<file path="src/rtl/ox_mlp_classifier.sv">
// Serial 16-NH-2 MLP classifier for the 4x4 O/X keypad drawing.
// Binary inputs, ReLU/saturating hidden layer, signed O and X scores.
module ox_mlp_classifier #(
  parameter int NI    = 16,
  parameter int NH    = 8,
  parameter int NO    = 2,
  parameter int SHIFT = 0,
  parameter int ACC_W = 24
) (
  input  logic             clk,
  input  logic             rst,
  input  logic             start,
  input  logic [NI-1:0]    grid,
  input  logic             wr_en,
  input  logic [7:0]       wr_addr,
  input  logic [7:0]       wr_data,
  output logic             busy,
  output logic             done,
  output logic [1:0]       result,
  output logic [ACC_W-1:0] score_o,
  output logic [ACC_W-1:0] score_x
);

  localparam int B1_BASE = NI * NH;
  localparam int W2_BASE = B1_BASE + NH;
  localparam int B2_BASE = W2_BASE + NO * NH;
  localparam int MEM_N   = B2_BASE + NO;
  localparam int I_W     = (NI > 1) ? $clog2(NI) : 1;
  localparam int J_W     = (NH > 1) ? $clog2(NH) : 1;
  localparam int K_W     = (NO > 1) ? $clog2(NO) : 1;

  typedef enum logic [2:0] {IDLE, L1, L2, CMP, DONE} state_t;

  state_t                  state_reg;
  logic [NI-1:0]           grid_reg;
  logic [I_W-1:0]          i_reg;
  logic [J_W-1:0]          j_reg;
  logic [K_W-1:0]          k_reg;
  logic signed [15:0]      acc1_reg;
  logic [7:0]              h_reg [NH];
  logic signed [ACC_W-1:0] acc_o_reg [NO];
  logic                    busy_reg;
  logic                    done_reg;
  logic [1:0]              result_reg;
  logic [ACC_W-1:0]        score_o_reg;
  logic [ACC_W-1:0]        score_x_reg;

  // Weights are deliberately outside the reset domain so they survive rst.
  logic signed [7:0]       weight_mem [MEM_N];

  always_ff @(posedge clk) begin
    if (wr_en && !busy_reg && (int'(wr_addr) < MEM_N))
      weight_mem[wr_addr] <= wr_data;
  end

  logic [7:0]         w1_addr, b1_next_addr, w2_addr;
  logic signed [7:0]  w1_val, b1_next_val, w2_val;
  logic signed [15:0] acc1_add, acc1_sum, acc1_sh;
  logic [7:0]         h_next;
  logic signed [16:0] prod;
  logic signed [ACC_W-1:0] prod_ext;
  logic               i_last, j_last, k_last, l1_last;

  always_comb begin
    w1_addr      = 8'(int'(j_reg) * NI + int'(i_reg));
    b1_next_addr = 8'(B1_BASE + int'(j_reg) + 1);
    w2_addr      = 8'(W2_BASE + int'(k_reg) * NH + int'(j_reg));
    w1_val       = weight_mem[w1_addr];
    b1_next_val  = weight_mem[b1_next_addr];
    w2_val       = weight_mem[w2_addr];
    acc1_add     = grid_reg[i_reg] ? {{8{w1_val[7]}}, w1_val} : 16'sd0;
    acc1_sum     = acc1_reg + acc1_add;
    acc1_sh      = acc1_sum >>> SHIFT;
    if (acc1_sh < 16'sd0)
      h_next = 8'd0;
    else if (acc1_sh > 16'sd255)
      h_next = 8'd255;
    else
      h_next = acc1_sh[7:0];
    // Hidden activation is unsigned, so widen with a zero before the signed multiply.
    prod     = $signed({1'b0, h_reg[j_reg]}) * w2_val;
    prod_ext = {{(ACC_W-17){prod[16]}}, prod};
    i_last   = (i_reg == I_W'(NI - 1));
    j_last   = (j_reg == J_W'(NH - 1));
    k_last   = (k_reg == K_W'(NO - 1));
    l1_last  = (state_reg == L1) && i_last && j_last;
  end

  generate
    for (genvar gi = 0; gi < NO; gi++) begin : g_out_acc
      always_ff @(posedge clk or posedge rst) begin
        if (rst)
          acc_o_reg[gi] <= '0;
        else if (l1_last)
          acc_o_reg[gi] <= {{(ACC_W-8){weight_mem[B2_BASE+gi][7]}}, weight_mem[B2_BASE+gi]};
        else if ((state_reg == L2) && (k_reg == K_W'(gi)))
          acc_o_reg[gi] <= acc_o_reg[gi] + prod_ext;
      end
    end
  endgenerate

  always_ff @(posedge clk or posedge rst) begin
    if (rst) begin
      state_reg   <= IDLE;
      grid_reg    <= '0;
      i_reg       <= '0;
      j_reg       <= '0;
      k_reg       <= '0;
      acc1_reg    <= '0;
      h_reg       <= '{default: '0};
      busy_reg    <= 1'b0;
      done_reg    <= 1'b0;
      result_reg  <= 2'b00;
      score_o_reg <= '0;
      score_x_reg <= '0;
    end else begin
      done_reg <= 1'b0;
      case (state_reg)
        IDLE: begin
          if (start) begin
            grid_reg  <= grid;
            busy_reg  <= 1'b1;
            i_reg     <= '0;
            j_reg     <= '0;
            k_reg     <= '0;
            acc1_reg  <= {{8{weight_mem[B1_BASE][7]}}, weight_mem[B1_BASE]};
            state_reg <= L1;
          end
        end
        L1: begin
          if (i_last) begin
            h_reg[j_reg] <= h_next;
            i_reg        <= '0;
            if (j_last) begin
              j_reg     <= '0;
              k_reg     <= '0;
              acc1_reg  <= '0;
              state_reg <= L2;
            end else begin
              j_reg    <= j_reg + 1'b1;
              acc1_reg <= {{8{b1_next_val[7]}}, b1_next_val};
            end
          end else begin
            i_reg    <= i_reg + 1'b1;
            acc1_reg <= acc1_sum;
          end
        end
        L2: begin
          if (j_last) begin
            j_reg <= '0;
            if (k_last)
              state_reg <= CMP;
            else
              k_reg <= k_reg + 1'b1;
          end else begin
            j_reg <= j_reg + 1'b1;
          end
        end
        CMP: begin
          score_o_reg <= acc_o_reg[0];
          score_x_reg <= acc_o_reg[1];
          if (acc_o_reg[0] > acc_o_reg[1])
            result_reg <= 2'b01;
          else if (acc_o_reg[1] > acc_o_reg[0])
            result_reg <= 2'b10;
          else
            result_reg <= 2'b00;
          busy_reg  <= 1'b0;
          done_reg  <= 1'b1;
          state_reg <= DONE;
        end
        DONE: state_reg <= IDLE;
        default: state_reg <= IDLE;
      endcase
    end
  end

  assign busy    = busy_reg;
  assign done    = done_reg;
  assign result  = result_reg;
  assign score_o = score_o_reg;
  assign score_x = score_x_reg;

endmodule

</file>
<file path="config.mk">
export PLATFORM = asap7
export DESIGN_NAME = ox_mlp_classifier
export DESIGN_NICKNAME = d
export VERILOG_FILES = /design/src/rtl/ox_mlp_classifier.sv
export SDC_FILE = /design/constraint.sdc
export NUM_CORES = 2
export LEC_CHECK = 0
export BUFFER_PORTS_ARGS = -buffer_cell BUFx2_ASAP7_75t_R
export CORE_ASPECT_RATIO = 0.8
export CORE_UTILIZATION = 68
export CORNER = WC
export DETAILED_ROUTE_END_ITERATION = 12
export PLACE_DENSITY_LB_ADDON = 0.1
export SETUP_SLACK_MARGIN = 30.0
export SYNTH_ARGS = -nofsm -noshare
export SYNTH_HDL_FRONTEND = slang
export SYNTH_SLANG_ARGS = --single-unit
export TNS_END_PERCENT = 30
</file>
<file path="constraint.sdc">
# times in ps, capacitances in fF
create_clock -name clk -period 4760 [get_ports clk]
set_clock_uncertainty 15 [all_clocks]
set_input_delay 476 -clock clk [delete_from_list [all_inputs] [get_ports clk]]
set_output_delay 476 -clock clk [all_outputs]
set_load 0.5 [all_outputs]
</file>
==> results.ini <==
[clock_tree]
cts_buffers = 75
clkSinkCount = 1439
root_buffer = BUFx16f
cts.clk_slew.worst_paths_ps = 25
cts_setup_buffers = 0
cts_max_level = 3
ctsHoldBuffers = 0
cts_buffer_depth = 3
cts_resized = 0
cts_tree = done
worstSkewPairLatency_ps = 137

[finish]
nets = 8100
layout_common_cells = AO21x1 (1,717), NOR2x1 (1,345), DFFHQNx1 (1,232), AND2x2 (530), INVx1 (487)
antennaDiodeCount = 0
final_common_cell = AO21x1
layoutNonFillerInstCount = 8390
syn_to_final_growth_pct = 1.99
drive_gt1_frac = 0.223
largest_reg_flops = 1232

[sta]
drv_slew = 0
slew_headroom = 0.0809
worstMarginPinSlew_ps = 294
hold_violations = 0
tns_ps = 0
rsz0062_at_grt = false
finalCritPeriodShare = 0.499
final-setup-viol-count = 0
post-route-min-period_ps = 2373
clock.fmax_mhz = 421

[synth]
ys_seq_area_frac = 0.417
synthCells = 8281
synth_area_leaders = DFFHQNx1 (34%), AO21x1 (14%), NOR2x1 (11%), DFFASRHQNx1 (7.5%), BUFx2 (4.9%)
synth_async_sr_flop_share = 0.144
synth_cell_type_count = 49
synth_ff_type = DFFHQNx1
synth.top_cell.area_share = 0.342
synth_fa_ha_area_frac = 0.0168
synth.ff_latch_count = 1439
yosys.area_share.simple = 0.236
yosys_warnings = 1
netlist_area_um2 = 1050
synthXorXnorAreaFrac = 0.0175
synth-compound-area-share = 0.241
synth_comb_area_leader = compound AO/OA/AOI/OAI gates
avgSynthCellArea_um2 = 0.127
netlist.top_cell.by_area = DFFHQNx1

[die]
die_height_um = 37.1
ios = 88
dieWidth_um = 45.9
placementRows = 129
dieArea_um2 = 1710
core-area_um2 = 1530
start_util = 0.687

[place]
gp_congestion = 0.596
portBuffers = 87
dp_hpwl_um = 14900
place_inst = 8253

[setup_path]
reg2reg_from = j_reg[1]
path_max_fanout = 46
r2r-end = acc_o_reg[23]
cpMaxStageDelayCell = DFFASRHQNx1
cp-startpoint = j_reg[1]
max_stage_delay_ps = 198
path_class = reg -> reg
reg2regPathDepth = 36
crit_end = acc_o_reg[23]
cp-start-kind = flip-flop
required_ps = 4842
r2r_slack_ps = 2387
arrival_ps = 2456
cp-end-kind = flip-flop

[route]
routed_via_density = 8.57
route.detailed.drc = 0
detail-route-antenna-nets = 0
wl_m3_um = 11100
wl_m2_um = 8780
routedWlPerCell_um = 2.85
drt_iter0_drc = 1920
vias = 71900
drt_pass1_iterations = 6
m4_length_um = 3600
wirelength_um = 23900

[grt]
grt-ovfl-total = 0
grt_usage = 0.163
grt_pass1_vias = 61600
grt_first_pass_wirelength_um = 35400
grt_max_degree = 92

[run]
max_cap_viol_count = 0

[status]
status = completed

[worst_hold_path]
hold_class = reg -> reg

cells in the mapped netlist, types with 2 or more instances:
master       count
XNOR2x1          3
AO21x1        1717
BUFx3           13
OR4x1           17
AOI211x1        13
DFFASRHQNx1    207
OA21x2         296
AO221x1         11
OA22x2          20
AO21x2           2
NAND3x1          6
MAJx2           46
OAI22x1         10
AND4x1          19
XNOR2x2         76
BUFx2          706
AND3x1         172
AO22x1           6
AND5x1          11
AO211x2          4
INVx2            2
OA211x2        374
OA222x2         11
NOR3x1           7
AND2x2         530
OAI21x1         84
DFFHQNx1      1232
FAx1            57
NAND2x1        391
OR5x1            7
OR3x1          216
BUFx6f           5
OR2x2           81
NOR2x1        1345
AOI21x1         22
XOR2x2          35
INVx1          493
AOI22x1          9
AO32x1          14
OA31x2           2
routing by layer:
metal	global-route usage	share of wire	up-vias
M5	0.0199	0.018	8
M3	0.315	0.46	5499
M7	0	0	-
M6	0	0.00017	2
M2	0.418	0.37	39500
M1	-	-	26500
M4	0.0469	0.15	363
layout make-up:
cell class / instances / area, um2
Timing Repair Buffer: 168 / 14.8
Clock inverter: 30 / 3.22
Sequential cell: 1439 / 438
Multi-Input combinational cell: 5621 / 536
Tie cell: 207 / 9.05
Fill cell: 7789 / 457
Inverter: 495 / 22.0
Clock buffer: 107 / 37.7
Tap cell: 323 / 9.42
stage by stage:
stage | hold WS [ps] | instance area, um2 | setup WS [ps] | utilization
CTS | 71.4 | 1070 | 2413 | 0.701
global route | 73.7 | 1070 | 2310 | 0.701
global placement | 68.5 | 1030 | 2470 | 0.674
floorplan | 65.7 | 1060 | 2801 | -
detailed placement | 71.3 | 1030 | 2426 | 0.674
finish | 72.4 | 1070 | 2387 | 0.701
critical path, delay by kind of cell (launching register included):
kind                       cells  cell delay (ps)
DFF                            1              198
buffers and inverters          9              601
AOI/OAI and AO/OA             11              521
xor gates and xnor gates       1               62
adders and majority gates      9              691
and+or+nand+nor                6              226
kinds of logic after synthesis:
logic type | Yosys count
adders and majority gates | 103
xor gates and xnor gates | 114
other | 1
buffers and inverters | 1220
and+or+nand+nor | 2804
AOI/OAI and AO/OA | 2600
DFF | 1439
how the worst min path moves through the flow:
| stage | from | end | slack, ps | cells past startpoint |
|---|---|---|---|---|
| final | acc1_reg[1] | acc1_reg[1] | 72 | 1 |
| after global routing | acc1_reg[1] | acc1_reg[1] | 74 | 1 |
| after CTS | acc1_reg[1] | acc1_reg[1] | 71 | 1 |
| after detailed placement | acc1_reg[1] | acc1_reg[1] | 71 | 1 |
| after global placement | acc1_reg[4] | acc1_reg[4] | 69 | 1 |
| after floorplan | acc1_reg[1] | acc1_reg[1] | 66 | 1 |
Power is not shown: default switching activity piles up to over one toggle a cycle in this logic, so the estimate is an artifact.
